**src/rtl/aq_kbd_pkg.sv**
```systemverilog
// aq_kbd_pkg: decoder states, PS/2 prefix/control bytes and the set-2 to Aquarius matrix table.
// Cells are written in octal as row,col so 6'o73 reads as row 7, column 3.
package aq_kbd_pkg;

    typedef enum logic [2:0] {
        ST_IDLE,
        ST_EXT,
        ST_BRK,
        ST_EXT_BRK,
        ST_PAUSE
    } kbd_state_t;

    localparam logic [7:0] SC_EXT    = 8'hE0;
    localparam logic [7:0] SC_BRK    = 8'hF0;
    localparam logic [7:0] SC_PAUSE  = 8'hE1;
    localparam logic [7:0] SC_BAT    = 8'hAA;
    localparam logic [7:0] SC_ACK    = 8'hFA;
    localparam logic [7:0] SC_ECHO   = 8'hEE;
    localparam logic [7:0] SC_RESEND = 8'hFE;
    localparam logic [7:0] SC_LCTRL  = 8'h14;
    localparam logic [7:0] SC_DEL    = 8'h71;
    localparam logic [2:0] PAUSE_SKIP = 3'd7;

    typedef struct packed {
        logic       hit;
        logic [2:0] row;
        logic [2:0] col;
    } key_pos_t;

    function automatic key_pos_t key_map(input logic ext, input logic [7:0] code);
        logic       hit;
        logic [5:0] rc;
        hit = 1'b1;
        rc  = 6'o00;
        case ({ext, code})
            9'h055: rc = 6'o00;
            9'h066: rc = 6'o01;
            9'h171: rc = 6'o01;
            9'h052: rc = 6'o02;
            9'h05A: rc = 6'o03;
            9'h04C: rc = 6'o04;
            9'h049: rc = 6'o05;
            9'h071: rc = 6'o05;
            9'h04E: rc = 6'o10;
            9'h04A: rc = 6'o11;
            9'h045: rc = 6'o12;
            9'h04D: rc = 6'o13;
            9'h04B: rc = 6'o14;
            9'h041: rc = 6'o15;
            9'h046: rc = 6'o20;
            9'h044: rc = 6'o21;
            9'h042: rc = 6'o22;
            9'h03A: rc = 6'o23;
            9'h031: rc = 6'o24;
            9'h03B: rc = 6'o25;
            9'h03E: rc = 6'o30;
            9'h043: rc = 6'o31;
            9'h03D: rc = 6'o32;
            9'h03C: rc = 6'o33;
            9'h033: rc = 6'o34;
            9'h032: rc = 6'o35;
            9'h036: rc = 6'o40;
            9'h035: rc = 6'o41;
            9'h034: rc = 6'o42;
            9'h02A: rc = 6'o43;
            9'h021: rc = 6'o44;
            9'h02B: rc = 6'o45;
            9'h02E: rc = 6'o50;
            9'h02C: rc = 6'o51;
            9'h025: rc = 6'o52;
            9'h02D: rc = 6'o53;
            9'h023: rc = 6'o54;
            9'h022: rc = 6'o55;
            9'h026: rc = 6'o60;
            9'h024: rc = 6'o61;
            9'h01B: rc = 6'o62;
            9'h01A: rc = 6'o63;
            9'h029: rc = 6'o64;
            9'h01C: rc = 6'o65;
            9'h01E: rc = 6'o70;
            9'h01D: rc = 6'o71;
            9'h016: rc = 6'o72;
            9'h015: rc = 6'o73;
            9'h012: rc = 6'o74;
            9'h059: rc = 6'o74;
            9'h014: rc = 6'o75;
            9'h114: rc = 6'o75;
            default: hit = 1'b0;
        endcase
        return key_pos_t'({hit, rc});
    endfunction

endpackage

```
**src/rtl/aq_key_decode.sv**
```systemverilog
// aq_key_decode: combinational scancode-to-matrix-cell lookup, isolated so the table can be swapped.
module aq_key_decode
    import aq_kbd_pkg::*;
(
    input  logic       i_ext,
    input  logic [7:0] i_code,
    output key_pos_t   o_key
);

    assign o_key = key_map(i_ext, i_code);

endmodule

```
**src/rtl/aq_key_matrix.sv**
```systemverilog
// aq_key_matrix: PS/2 set-2 byte stream to Aquarius 8x8 key matrix with registered column output.
// Define AQ_KEY_RESET_EN to build the Ctrl+Delete CPU reset pulse.
module aq_key_matrix
    import aq_kbd_pkg::*;
#(
    parameter int unsigned RESET_PULSE = 16
) (
    input  logic       clk,
    input  logic       reset,
    input  logic [7:0] scan_code,
    input  logic       scan_valid,
    input  logic       matrix_clear,
    input  logic [7:0] row_sel,
    output logic [7:0] key_data,
    output logic       reset_req
);

    if (RESET_PULSE < 1 || RESET_PULSE > 255) begin : g_bad_pulse
        $error("RESET_PULSE must be in 1..255");
    end

    kbd_state_t r_state, w_next;
    logic [2:0]  r_skip_cnt;
    logic [63:0] r_pressed;
    logic [7:0]  r_key_data, w_col;
    logic        w_ext, w_make, w_brk, w_clear;
    key_pos_t    w_key;

    assign w_clear = reset | matrix_clear;
    assign w_ext   = (r_state == ST_EXT) || (r_state == ST_EXT_BRK);

    aq_key_decode u_decode (
        .i_ext (w_ext),
        .i_code(scan_code),
        .o_key (w_key)
    );

    always_comb begin
        w_next = r_state;
        w_make = 1'b0;
        w_brk  = 1'b0;
        if (scan_valid) begin
            case (r_state)
                ST_IDLE: begin
                    w_next = scan_code == SC_EXT   ? ST_EXT :
                             scan_code == SC_BRK   ? ST_BRK :
                             scan_code == SC_PAUSE ? ST_PAUSE : ST_IDLE;
                    w_make = !(scan_code inside {SC_EXT, SC_BRK, SC_PAUSE, SC_BAT, SC_ACK, SC_ECHO, SC_RESEND});
                end
                ST_EXT: begin
                    w_next = scan_code == SC_BRK ? ST_EXT_BRK : ST_IDLE;
                    w_make = scan_code != SC_BRK;
                end
                ST_BRK, ST_EXT_BRK: begin
                    w_next = ST_IDLE;
                    w_brk  = 1'b1;
                end
                ST_PAUSE: w_next = r_skip_cnt <= 3'd1 ? ST_IDLE : ST_PAUSE;
                default:  w_next = ST_IDLE;
            endcase
        end
    end

    always_ff @(posedge clk) begin
        r_state <= w_clear ? ST_IDLE : w_next;
        if (w_clear)
            r_skip_cnt <= 3'd0;
        else if (scan_valid && r_state == ST_IDLE && scan_code == SC_PAUSE)
            r_skip_cnt <= PAUSE_SKIP;
        else if (scan_valid && r_state == ST_PAUSE && r_skip_cnt != 3'd0)
            r_skip_cnt <= r_skip_cnt - 3'd1;
        if (w_clear)
            r_pressed <= '0;
        else if (w_key.hit && (w_make || w_brk))
            r_pressed[{w_key.row, w_key.col}] <= w_make;
    end

    always_comb begin
        w_col = '0;
        for (int r = 0; r < 8; r++)
            if (!row_sel[r]) w_col = w_col | r_pressed[r*8 +: 8];
    end

    always_ff @(posedge clk)
        r_key_data <= reset ? 8'hFF : ~w_col;

    assign key_data = r_key_data;

`ifdef AQ_KEY_RESET_EN
    logic       r_lctrl;
    logic [7:0] r_pulse_cnt;
    logic       w_trigger;

    // Only the non-extended Ctrl counts; right Ctrl shares the cell but must not arm the reset.
    assign w_trigger = !matrix_clear && w_make && w_ext && scan_code == SC_DEL && r_lctrl;

    always_ff @(posedge clk) begin
        if (w_clear)
            r_lctrl <= 1'b0;
        else if ((w_make || w_brk) && !w_ext && scan_code == SC_LCTRL)
            r_lctrl <= w_make;
        if (reset)
            r_pulse_cnt <= 8'd0;
        else if (w_trigger)
            r_pulse_cnt <= 8'(RESET_PULSE);
        else if (r_pulse_cnt != 8'd0)
            r_pulse_cnt <= r_pulse_cnt - 8'd1;
    end

    assign reset_req = r_pulse_cnt != 8'd0;
`else
    assign reset_req = 1'b0;
`endif

endmodule

```
**config.mk**
```make
export PLATFORM = asap7
export DESIGN_NAME = aq_key_matrix
export DESIGN_NICKNAME = d
export VERILOG_FILES = /design/src/rtl/aq_kbd_pkg.sv /design/src/rtl/aq_key_decode.sv /design/src/rtl/aq_key_matrix.sv
export SDC_FILE = /design/constraint.sdc
export NUM_CORES = 1
export LEC_CHECK = 0
export ABC_AREA = 1
export BUFFER_PORTS_ARGS = -buffer_cell BUFx4_ASAP7_75t_R
export CAP_MARGIN = 20
export CORE_MARGIN = 1.5
export CORE_UTILIZATION = 35
export CORNER = TC
export DETAILED_ROUTE_END_ITERATION = 12
export PLACE_DENSITY = 0.54
export SLEW_MARGIN = 10
export SYNTH_ARGS = -nofsm -noshare
export SYNTH_HDL_FRONTEND = slang
export SYNTH_SLANG_ARGS = --single-unit
```
**constraint.sdc**
```tcl
# times in ps, capacitances in fF
create_clock -name clk -period 1210 [get_ports clk]
set_input_delay 121 -clock clk [delete_from_list [all_inputs] [get_ports clk]]
set_output_delay 121 -clock clk [all_outputs]
set_load 2 [all_outputs]
```
**Yosys cells after proc, flatten, opt, wreduce, memory -nomap -nowiden**

Cells that the tools add are included.

- Reductions and logical operators: 19
- Magnitude comparators: 3
- Eq/ne operators: 64
- Muxes and demuxes: 25
- Add/subtract/negate cells: 1
- Bitwise logic cells: 9

Operators with widths:

| kind | count |
|---|---|
| $pmux W6 S47 | 1 |
| $eq A9 B6 Y1 const B | 23 |
| $eq A9 B7 Y1 const B | 18 |
| $eq A9 B5 Y1 const B | 9 |
| $bwmux W64 | 1 |
| $mux W8 | 8 |
| $eq A8 B8 Y1 const B | 7 |
| $or A8 B8 Y8 | 7 |
| $reduce_or A52 Y1 | 1 |
| $eq A9 B9 Y1 const B | 2 |
| $mux W3 | 6 |
| $reduce_or A2 Y1 | 5 |
| $pmux W3 S3 | 1 |
| $ne A8 B8 Y1 const B | 1 |
| $not A8 Y8 | 1 |
| $lt A6 B7 Y1 const B | 1 |
| $reduce_bool A7 Y1 | 1 |
| $demux W1 S6 | 1 |
| $eq A3 B2 Y1 const B | 2 |
| $ge A6 B1 Y1 const B | 1 |
| $logic_and A1 B1 Y1 | 6 |
| $mux W1 | 5 |
| $eq A3 B1 Y1 const B | 1 |
| $eq A3 B3 Y1 const B | 1 |
| other kinds (10) | 11 |

- Output and inout port bits: 9
- Logic and storage cells: 125
- Bits in registers: 78

**Depth between registers and ports, before layout**

Gate-level depths: netlist of run 1.

- Word-level depth: 16
- Mapped depth: 15

**Hierarchy**

A second synthesis of run 1 with hierarchy kept.

- Cell total of the unflattened synthesis: 810
- Area, all modules: 107.644 um^2

By module, submodules not included:

| module | area an instance (um^2) | sequential area each (um^2) | instances | cells each |
|---|---|---|---|---|
| aq_key_matrix | 85.133 | 22.745 | 1 | 612 |
| aq_key_decode | 22.512 | 0.000 | 1 | 198 |

**Worst setup path after synthesis of run 1**

OpenSTA, ideal clock, no wires.

- Path type: input-to-reg
- From: in scan_code[4]
- To: reg r_pressed[16]
- Required time: 1188.4 ps
- Buffers on the path: 1
- Library setup time: 21.6 ps
- Arrival: 446.4 ps
- Stages on the path: 13
- Path slack: 742.0 ps
- Cell sequence: BUFx4f > INVx1 > NOR2x1 > NAND3x1 > INVx1 > OAI21x1 > NAND2x1 > NOR2x1 > NAND3x1 > OAI21x1 > NOR3x1 > NAND3x1 > AOI21x1

- Longest elaborated chain between the ends: 8

Ends and longest elaborated chain:

| item | line | RTL |
|---|---|---|
| start: declaration | aq_key_matrix.sv:10 | `input logic [7:0] scan_code,` |
| $eq A9 B7 Y1 (tied with other cells) | aq_kbd_pkg.sv:35 | `case ({ext, code})` |
| $reduce_or A2 Y1 (no line) | n/a |  |
| $pmux W6 S47 | aq_kbd_pkg.sv:35 |  |
| $lt A6 B7 Y1 (not written as such) / $ge A6 B1 Y1 (equally long branches) | aq_key_matrix.sv:75 | `r_pressed[{w_key.row, w_key.col}] <= w_make;` |
| $logic_and A1 B1 Y1 (not written as such) | aq_key_matrix.sv:75 |  |
| $mux W1 (not written as such) | aq_key_matrix.sv:75 |  |
| $demux W1 S6 | aq_key_matrix.sv:75 |  |
| $bwmux W64 | aq_key_matrix.sv:75 |  |
| end signal: indexed assignment | aq_key_matrix.sv:75 |  |
| end: declaration | aq_key_matrix.sv:24 | `logic [63:0] r_pressed;` |

Parallel ways exist; a longest one is shown, timed or not.
A chain may end at the register's enable or synchronous reset.

**Worst setup path after layout of run 1**

- From: reg r_state[0]
- To: reg r_pressed[56]

- Longest elaborated chain between the ends: 10

Ends and longest elaborated chain:

| item | line | RTL |
|---|---|---|
| start: declaration | aq_key_matrix.sv:22 | `kbd_state_t r_state, w_next;` |
| start signal: assignment | aq_key_matrix.sv:65 | `r_state <= w_clear ? ST_IDLE : w_next;` |
| $eq A3 B1 Y1 / $eq A3 B2 Y1 (equally long branches) | aq_key_matrix.sv:30, aq_key_matrix.sv:43 |  |
| $logic_or A1 B1 Y1 | aq_key_matrix.sv:30 | `assign w_ext = (r_state == ST_EXT) \|\| (r_state == ST_EXT_BRK);` |
| $eq A9 B7 Y1 (tied with other cells) | aq_kbd_pkg.sv:35 |  |
| $reduce_or A2 Y1 (no line) | n/a |  |
| $pmux W6 S47 | aq_kbd_pkg.sv:35 |  |
| $lt A6 B7 Y1 (not written as such) / $ge A6 B1 Y1 (equally long branches) | aq_key_matrix.sv:75 |  |
| $logic_and A1 B1 Y1 (not written as such) | aq_key_matrix.sv:75 |  |
| $mux W1 (not written as such) | aq_key_matrix.sv:75 |  |
| $demux W1 S6 | aq_key_matrix.sv:75 |  |
| $bwmux W64 | aq_key_matrix.sv:75 |  |

Parallel ways exist; a longest one is shown, timed or not.

==> results of run 1 <==
## layer usage
layer	track usage [%]	part of all wire, %
M4	1.53	6.8
M7	0	0
M3	14.1	50
M6	0	0
M5	1.68	2.7
M2	15.2	40
## logic make-up after synthesis
family / count (synthesis) / synth area share, %
AOI/OAI and AO/OA: 169 / 26.4
xor gates and xnor gates: 1 / 0.212
buffers and inverters: 128 / 8.43
DFF: 62 / 23.9
other: 2 / 0.116
and+or+nand+nor: 275 / 40.9
## area by class of cell
type / instances / area, um2
Tie cell: 3 / 0.131
Clock inverter: 3 / 0.292
Multi-Input combinational cell: 445 / 51.0
Inverter: 113 / 5.06
Fill cell: 1019 / 126
Timing Repair Buffer: 29 / 2.93
Clock buffer: 13 / 2.35
Tap cell: 106 / 3.09
Sequential cell: 62 / 18.1
## path summary, 6_finish.rpt
path                            depth (start not counted)                    endpoint
worst max register to register                         13  r_pressed[56]$_SDFFE_PP0P_
worst max-delay path                                   13  r_pressed[56]$_SDFFE_PP0P_
worst min-delay path                                    3  r_pressed[33]$_SDFFE_PP0P_
worst min register to register                          3  r_pressed[33]$_SDFFE_PP0P_
## power breakdown
part | leakage, nW | switching (mW) | internal, mW
sequential | 13.5 | 0.0000874 | 0.0603
combinational | 52.7 | 0.0176 | 0.00557
clock | 3.72 | 0.0260 | 0.0408
total | 70.0 | 0.0438 | 0.107
## critical path: cells and delay by family, from the launching register on
family | cells | cell delay, ps
AND/OR/NAND/NOR | 8 | 318
flip-flops | 1 | 70
buffers and inverters | 2 | 36
AO/OA/AOI/OAI | 3 | 89
## through the flow
step / cells / setup slack, ps / power (mW) / hold slack (ps)
2_1_floorplan: 638 / 742 / 0.0817 / 61.2
3_3_place_gp: 758 / 658 / 0.0861 / 62.7
3_5_place_dp: 758 / 651 / 0.0862 / 62.9
4_1_cts: 774 / 679 / 0.151 / 62.7
5_1_grt: 774 / 653 / 0.154 / 65.1
6_report: 774 / 675 / 0.151 / 62.1
## Yosys cell counts (all sizes together), types with 2 or more instances
cell	count	area share, %
BUF	15	1.8
AOI22	5	0.96
OAI21	62	9.6
DFFHQN	62	24
NAND2	80	9.3
NOR2	70	8.6
OA21	10	1.4
INV	113	6.7
OR4	4	0.54
OAI22	2	0.39
OA211	2	0.31
NAND3	72	15
AO22	21	3.6
AO21	8	0.93
AND3	13	1.7
AND2	19	2.4
OR3	2	0.23
AOI21	54	8.3
AO221	4	0.77
NOR3	12	2.5
## registers in the layout, indices dropped and copies added (netlist names)
name,count
r_pressed,48
key_data,8
r_skip_cnt,3
r_state,3
==> metrics.csv, run 1 <==
metric,value,unit
I/O pin count,29,
synthesized cell area,75.6,um2
CTS tree,done,
fmax,1870,MHz
Die Wd,17.7,um
total clock sinks,62,
Post-DP Area,80.3,um2
Setup TNS,0,ps
"Hold Vio Cnt, Final",0,
number of synthesized register bits,62,
post-CTS sizing,0,
Post-synth top flop,DFFHQNx1,
Synth Instances,637,
slew at the pin with the worst max-slew slack,253,ps
worst hold path class,flip-flop to flip-flop,
CTS Buffer Depth,2,
clock period minus worst slack,535,ps
cts hold-fix bufs,0,
Root Buffer,BUFx4,
WL final,1760,um
register area share after synthesis,23.9,%
fraction of final layout cells sized beyond drive strength 1,13.9,%
first-pass GRT wire length,2710,um
clock buffer count from CTS,9,
HPWL reported at the end of detailed placement,1360,um
largest net degree at the start of global routing,49,
synthesized area per cell,0.119,um2
critical path type,flip-flop to flip-flop,
Core Rows,53,
skew final,3.64,ps
drt pass-1 iters,4,
R2R setup slack,675,ps
PD cells,1810,nW/um2
per-cell routed wire length,2.27,um
Worst setup startpoint,r_state[0]$_SDFFE_PP0P_,
nets,683,
yosys warns,1,
DIE HEIGHT,17.7,um
M3 WL,883,um
Crit Path Max Fanout,12,
P&R area growth vs syn,9.78,%
CP Launch Type,flip-flop,
Tcrit/Tclk final,44.2,%
CTS HTree Levels,3,
clk slew on worst S/H paths,23,ps
die area,313,um2
max_slew headroom,21.0,%
final slew viol count,0,
"commonest non-fill, non-tap cell in the layout",INVx1,
Setup Buffers After CTS,0,
Pleak,70.0,nW
core region area,209,um2
crit path cell chain,INVx1 -> NAND2x1 -> NAND2x1 -> NOR2x1 -> NAND2x1 -> INVx1 -> NOR3x1 -> NAND2x1 -> NOR2x1 -> AOI21x1 -> NAND3x1 -> OAI21x1 -> AOI21x1,
WL M4,120,um
RSZ-0062 raised after global routing,no,
Routed Antenna Nets,0,
hold path startpoint,r_pressed[33]$_SDFFE_PP0P_,
DRC,0,
wire length on M2,705,um
Worst EP required,1265,ps
Tot GR Track Use,6.75,%
Iter 0 DRT Violations,98,
Vias/cell,7.12,
Most Frequent Cell on Critical Path,NAND2x1,
"commonest non-fill, non-tap cells in the layout","106 x INVx1, 80 x NAND2x1, 72 x NAND3x1",
Finished Core Util,39.6,%
CP endpoint kind,flip-flop,
Peak VDD IR,0.810,mV
antenna cells,0,
reg2reg start,r_state[0]$_SDFFE_PP0P_,
Initial Util,36.1,%
IO buf count,27,
# setup viols final,0,
crit-path max cell delay,70,ps
max cap viols,0,
Vias,5510,
Clock Latency Late Sink,64,ps
gpl congestion,0.582,
Async SR Flop Fraction,0,%
unique cell type count in the Yosys netlist,35,
WP data arrival,590,ps
status,finished clean,
CP max stage cell,DFFHQNx1,
vias in the first global route,5051,
Overflow after GRT,0,
Final Instance Area,83.0,um2
(Power assumes the default switching activity.)
==> run 2: changes to the inputs <==
--- a/config.mk
+++ b/config.mk
@@ -12,7 +12,7 @@
 export CORE_UTILIZATION = 35
 export CORNER = TC
 export DETAILED_ROUTE_END_ITERATION = 12
-export PLACE_DENSITY = 0.54
+export PLACE_DENSITY = 0.55
 export SLEW_MARGIN = 10
 export SYNTH_ARGS = -nofsm -noshare
 export SYNTH_HDL_FRONTEND = slang
==> constraint.sdc (replaced) <==
# times in ps, capacitances in fF
create_clock -name clk -period 450 [get_ports clk]
set_input_delay 45 -clock clk [delete_from_list [all_inputs] [get_ports clk]]
set_output_delay 45 -clock clk [all_outputs]
set_load 2 [all_outputs]
==> metrics.csv, run 2 (same netlist as run 1, synthesis figures left out) <==
metric,value,unit,change
HPWL reported at the end of detailed placement,1350,um,-0.41%
max cap viols,0,,unchanged
Worst EP required,505,ps,-760 ps
largest register by flop count,r_pressed,,
hold path startpoint,scan_valid,,
CTS Buffer Depth,2,,unchanged
critical path type,flip-flop to flip-flop,,
PD cells,4370,nW/um2,+140%
skew final,3.95,ps,+0.307 ps
gpl congestion,0.564,,-3.1%
CP Launch Type,flip-flop,,
CTS tree,done,,
"commonest non-fill, non-tap cell in the layout",INVx1,,
Comb pwr share,18.5,%,+3.1 points
RSZ-0062 raised after global routing,no,,
core region area,209,um2,unchanged
Vias/cell,6.71,,-5.7%
Vias,5342,,-3.0%
R2R setup slack,21,ps,-654 ps
vias in the first global route,4943,,-2.1%
drt pass-1 iters,3,,-1
Pleak,73.8,nW,+5.4%
Clock Latency Late Sink,63,ps,about the same
Overflow after GRT,0,,unchanged
M3 WL,915,um,+3.6%
Crit Path Max Fanout,10,,-2
worst hold path class,primary input to flip-flop,,
clk slew on worst S/H paths,22,ps,about the same
switch share,30.0,%,+0.97 points
"Hold Vio Cnt, Final",0,,unchanged
first-pass GRT wire length,2650,um,-2.4%
Tot GR Track Use,6.62,%,-0.14 points
I/O pin count,29,,unchanged
status,finished clean,,
clock buffer count from CTS,9,,unchanged
Initial Util,36.1,%,unchanged
Tcrit/Tclk final,95.3,%,+51 points
fraction of final layout cells sized beyond drive strength 1,18.3,%,+4.3 points
FF+latch area,18.1,um2,unchanged
Psw,0.112,mW,+160%
final worst setup slack,21.3,ps,-654 ps
Worst setup startpoint,r_state[2]$_SDFFE_PP0P_,,
nets,705,,+3.2%
per-cell routed wire length,2.17,um,-4.4%
fmax,2330,MHz,+25%
WL final,1730,um,-1.7%
sequential power share,43.5,%,+3.4 points
IO buf count,27,,unchanged
internal power component,0.261,mW,+140%
DIE HEIGHT,17.7,um,unchanged
Multi-input gate area,52.1,um2,+2.0%
DRC,0,,unchanged
Root Buffer,BUFx4,,
total clock sinks,62,,unchanged
reg2reg start,r_state[2]$_SDFFE_PP0P_,,
setup slack after placement,-4.90,ps,-656 ps
max_slew headroom,59.2,%,+38 points
CP endpoint kind,flip-flop,,
slew at the pin with the worst max-slew slack,131,ps,-122 ps
antenna cells,0,,unchanged
clock share of power,37.9,%,-6.5 points
Core Rows,53,,unchanged
Peak VDD IR,1.66,mV,+110%
worst hold margin,23.4,ps,-38.7 ps
WP data arrival,484,ps,-106 ps
Post-DP Area,81.8,um2,+1.8%
largest net degree at the start of global routing,49,,unchanged
P&R area growth vs syn,13.0,%,
Die Wd,17.7,um,unchanged
"commonest non-fill, non-tap cells in the layout","104 x INVx1, 80 x NAND2x1, 65 x NAND3x1",,
Finished Core Util,40.8,%,+1.2 points
Routed Antenna Nets,0,,unchanged
CTS HTree Levels,3,,unchanged
fill count,1092,,+7.2%
max reg flops,48,,unchanged
final slew viol count,0,,unchanged
Final Instance Area,85.4,um2,+2.9%
# setup viols final,0,,unchanged
die area,313,um2,unchanged
WL M4,88,um,-27%
clock period minus worst slack,429,ps,-106 ps
Iter 0 DRT Violations,69,,-30%
wire length on M2,697,um,-1.1%
-- run 2: layout make-up --
class                   count  share of cell area [%]
clock buffers              15                    2.27
clock inverters             1                  0.0854
inverters                 113                    5.96
well taps                 106                    3.62
tie cells                   3                   0.154
flip-flops and latches     62                    21.2
multi-input cells         445                    61.0
repair buffers             51                    5.75
-- run 2: worst paths after layout --
path	end	cells after the start
worst min register to register	r_pressed[8]$_SDFFE_PP0P_	3
worst max-delay path	r_pressed[5]$_SDFFE_PP0P_	13
worst min-delay path	r_state[1]$_SDFFE_PP0P_	3
worst max register to register	r_pressed[5]$_SDFFE_PP0P_	13
-- run 2: power by group through the flow --
| stage | clock (mW) | combinational (mW) | sequential [mW] |
|---|---|---|---|
| 2_1_floorplan | 0 | 0.0501 | 0.169 |
| 3_3_place_gp | 0 | 0.0646 | 0.169 |
| 3_5_place_dp | 0 | 0.0648 | 0.169 |
| 4_1_cts | 0.144 | 0.0648 | 0.163 |
| 5_1_grt | 0.150 | 0.0722 | 0.162 |
| 6_report | 0.142 | 0.0692 | 0.163 |
-- run 2: critical path, cell delays in order, from the launching register on --
cell	delay (ps)
DFFHQNx1	67
NAND2x1	19
BUFx3	35
NAND3x1	52
NOR2x1	24
NOR2x1	21
NAND2x1	14
NOR2x1	20
NAND3x1	16
OAI21x1	47
NOR3x1	27
BUFx3	37
NAND3x1	20
AOI21x1	13
-- run 2: per-layer routing --
layer | vias up | GRT usage, % | part of all wire [%]
M1 | 2190 | - | -
M2 | 2959 | 14.7 | 40
M7 | - | 0 | 0
M3 | 172 | 14.2 | 53
M5 | 0 | 1.57 | 1.6
M6 | 0 | 0 | 0
M4 | 21 | 1.29 | 5.1
-- run 2: stage by stage --
stage               instances  total power [mW]  TNS (ps)
CTS                       790             0.371      -127
finish                    796             0.373         0
global placement          774             0.234      -150
global route              796             0.384         0
detailed placement        774             0.234     -75.4
floorplan                 638             0.220         0
-- run 2: what timing repair did --
item	in CTS	in global routing
pin swaps	0	1
endpoints found under the setup margin	41	47
hold buffers	0	0
setup buffers	0	6
gates resized for setup	0	11
==> run 3: changes to the inputs <==
--- a/config.mk
+++ b/config.mk
@@ -8,6 +8,7 @@
 export ABC_AREA = 1
 export BUFFER_PORTS_ARGS = -buffer_cell BUFx4_ASAP7_75t_R
 export CAP_MARGIN = 20
+export CORE_ASPECT_RATIO = 1.1
 export CORE_MARGIN = 1.5
 export CORE_UTILIZATION = 35
 export CORNER = TC
==> metrics.csv, run 3 (same netlist as run 1, synthesis figures left out) <==
metric,value,unit,change
WL final,1710,um,-0.87%
max cap viols,0,,unchanged
WP data arrival,487,ps,+2 ps
worst path bufs/invs,4,,+2
PD cells,4390,nW/um2,+0.32%
critical path type,flip-flop to flip-flop,,
fraction of final layout cells sized beyond drive strength 1,18.4,%,+0.092 points
Pleak,75.3,nW,+2.0%
Core Rows,56,,+5.7%
CTS Buffer Depth,2,,unchanged
die area,313,um2,about the same
IO buf count,27,,unchanged
CTS tree,done,,
skew final,4.27,ps,+0.323 ps
# setup viols final,0,,unchanged
Worst setup startpoint,r_state[0]$_SDFFE_PP0P_,,
slew at the pin with the worst max-slew slack,180,ps,+49.2 ps
DIE HEIGHT,18.4,um,+4.1%
nets,708,,+0.43%
crit path cell chain,INVx1 -> NAND2x1 -> NAND2x1 -> NOR2x1 -> BUFx3 -> NAND2x1 -> AND2x2 -> AND2x2 -> AND3x4 -> INVx3 -> NOR2x2 -> INVx2 -> OAI21x1 -> AOI21x1,,
fmax,2320,MHz,-0.62%
Tot GR Track Use,6.76,%,+0.15 points
Initial Util,35.7,%,-0.35 points
total clock sinks,62,,unchanged
largest register by flop count,r_pressed,,
HPWL reported at the end of detailed placement,1340,um,-0.99%
"commonest non-fill, non-tap cell in the layout",INVx1,,
Routed Antenna Nets,0,,unchanged
CTS HTree Levels,3,,unchanged
Crit Path Max Fanout,7,,-3
Die Wd,17.0,um,-3.9%
crit-path max cell delay,68,ps,about the same
P&R area growth vs syn,14.0,%,
RSZ-0062 raised after global routing,yes,,
max reg flops,48,,unchanged
R2R setup slack,19,ps,-3 ps
status,finished clean,,
DRC,0,,unchanged
fill count,1071,,-1.9%
core region area,211,um2,+0.98%
"Endpoint, Worst Hold",r_state[1]$_SDFFE_PP0P_,,
vias in the first global route,5000,,+1.2%
CP Launch Type,flip-flop,,
Iter 0 DRT Violations,58,,-16%
"commonest non-fill, non-tap cells in the layout","104 x INVx1, 80 x NAND2x1, 64 x NOR2x1, 64 x NAND3x1",,
CP max stage cell,DFFHQNx1,,
Setup TNS,0,ps,unchanged
clk slew on worst S/H paths,22,ps,about the same
"Hold Vio Cnt, Final",0,,unchanged
Min-Delay Path Depth,3,,unchanged
CP endpoint kind,flip-flop,,
worst r2r dst,r_pressed[34]$_SDFFE_PP0P_,,
Finished Core Util,40.7,%,about the same
Worst EP required,505,ps,about the same
Tcrit/Tclk final,95.9,%,+0.59 points
Most Frequent Cell on Critical Path,NAND2x1,,
hold path startpoint,scan_valid,,
antenna cells,0,,unchanged
per-cell routed wire length,2.13,um,-1.9%
reg2reg start,r_state[0]$_SDFFE_PP0P_,,
cts hold-fix bufs,0,,unchanged
clock period minus worst slack,431,ps,+2.67 ps
I/O pin count,29,,unchanged
Root Buffer,BUFx4,,
Vias/cell,6.73,,+0.21%
first-pass GRT wire length,2680,um,+1.2%
Vias,5407,,+1.2%
Clock Latency Late Sink,63,ps,about the same
max_slew headroom,43.8,%,-15 points
clock buffer count from CTS,9,,unchanged
CP top delay family,simple AND/OR/NAND/NOR gates,,
Reg2Reg Depth,14,,+1
Peak VDD IR,1.18,mV,-29%
largest net degree at the start of global routing,48,,-2.0%
drt pass-1 iters,6,,+3
Overflow after GRT,0,,unchanged
worst hold path class,primary input to flip-flop,,
gpl congestion,0.560,,-0.62%
final slew viol count,0,,unchanged
==> run 3: final cells by class <==
type	count	area, um2	area share [%]
well taps	112	3.27	3.79
clock buffers	14	1.95	2.27
tie cells	3	0.131	0.152
inverters	113	5.09	5.91
repair buffers	54	5.47	6.35
multi-input cells	445	52.1	60.5
clock inverters	1	0.0729	0.0846
flip-flops and latches	62	18.1	21.0
==> run 3: through the flow <==
stage	power (mW)	hold slack (ps)	instance area, um2	setup WS, ps	std cells
2_1_floorplan	0.220	61.2	75.6	37.2	638
3_3_place_gp	0.234	62.1	82.2	-7.21	782
3_5_place_dp	0.234	62.9	82.2	-6.68	782
4_1_cts	0.373	21.4	84.2	1.17	797
5_1_grt	0.387	19.9	86.2	-3.10	804
6_report	0.378	22.5	86.2	18.6	804
==> run 3: report_power, final <==
part / leakage (nW) / switching, mW / internal, mW
sequential: 13.5 / 0.000224 / 0.162
combinational: 59.0 / 0.0507 / 0.0193
clock: 2.69 / 0.0617 / 0.0835
total: 75.3 / 0.113 / 0.265
==> run 3: how the worst max path moves through the flow <==
| stage | endpoint | depth (start not counted) |
|---|---|---|
| final | r_pressed[34]$_SDFFE_PP0P_ | 14 |
| after CTS | r_pressed[18]$_SDFFE_PP0P_ | 14 |
| after detailed placement | r_pressed[40]$_SDFFE_PP0P_ | 14 |
| after global routing | r_pressed[40]$_SDFFE_PP0P_ | 14 |
| after global placement | r_pressed[16]$_SDFFE_PP0P_ | 14 |
| after floorplan | r_pressed[16]$_SDFFE_PP0P_ | 13 |
==> run 3: worst register-to-register path, stage by stage, from the launching register on <==
cell      delay, ps
DFFHQNx1         68
INVx1            18
NAND2x1          14
NAND2x1          20
NOR2x1           36
BUFx3            39
NAND2x1          25
AND2x2           26
AND2x2           21
AND3x4           31
INVx3            14
NOR2x2           33
INVx2            40
OAI21x1          26
AOI21x1          13
==> run 3: timing repair <==
action                                  CTS  global route
gates resized for setup                   0            10
setup buffers                             0             7
endpoints found under the setup margin    0            47
==> run 3: per-layer routing <==
metal	global-route usage [%]	wire length [um]	up-vias
M1	-	-	2195
M2	15.5	684	2989
M3	14.2	893	197
M4	1.32	99	26
M5	1.74	34	0
M6	0	0	0
M7	0	0	-
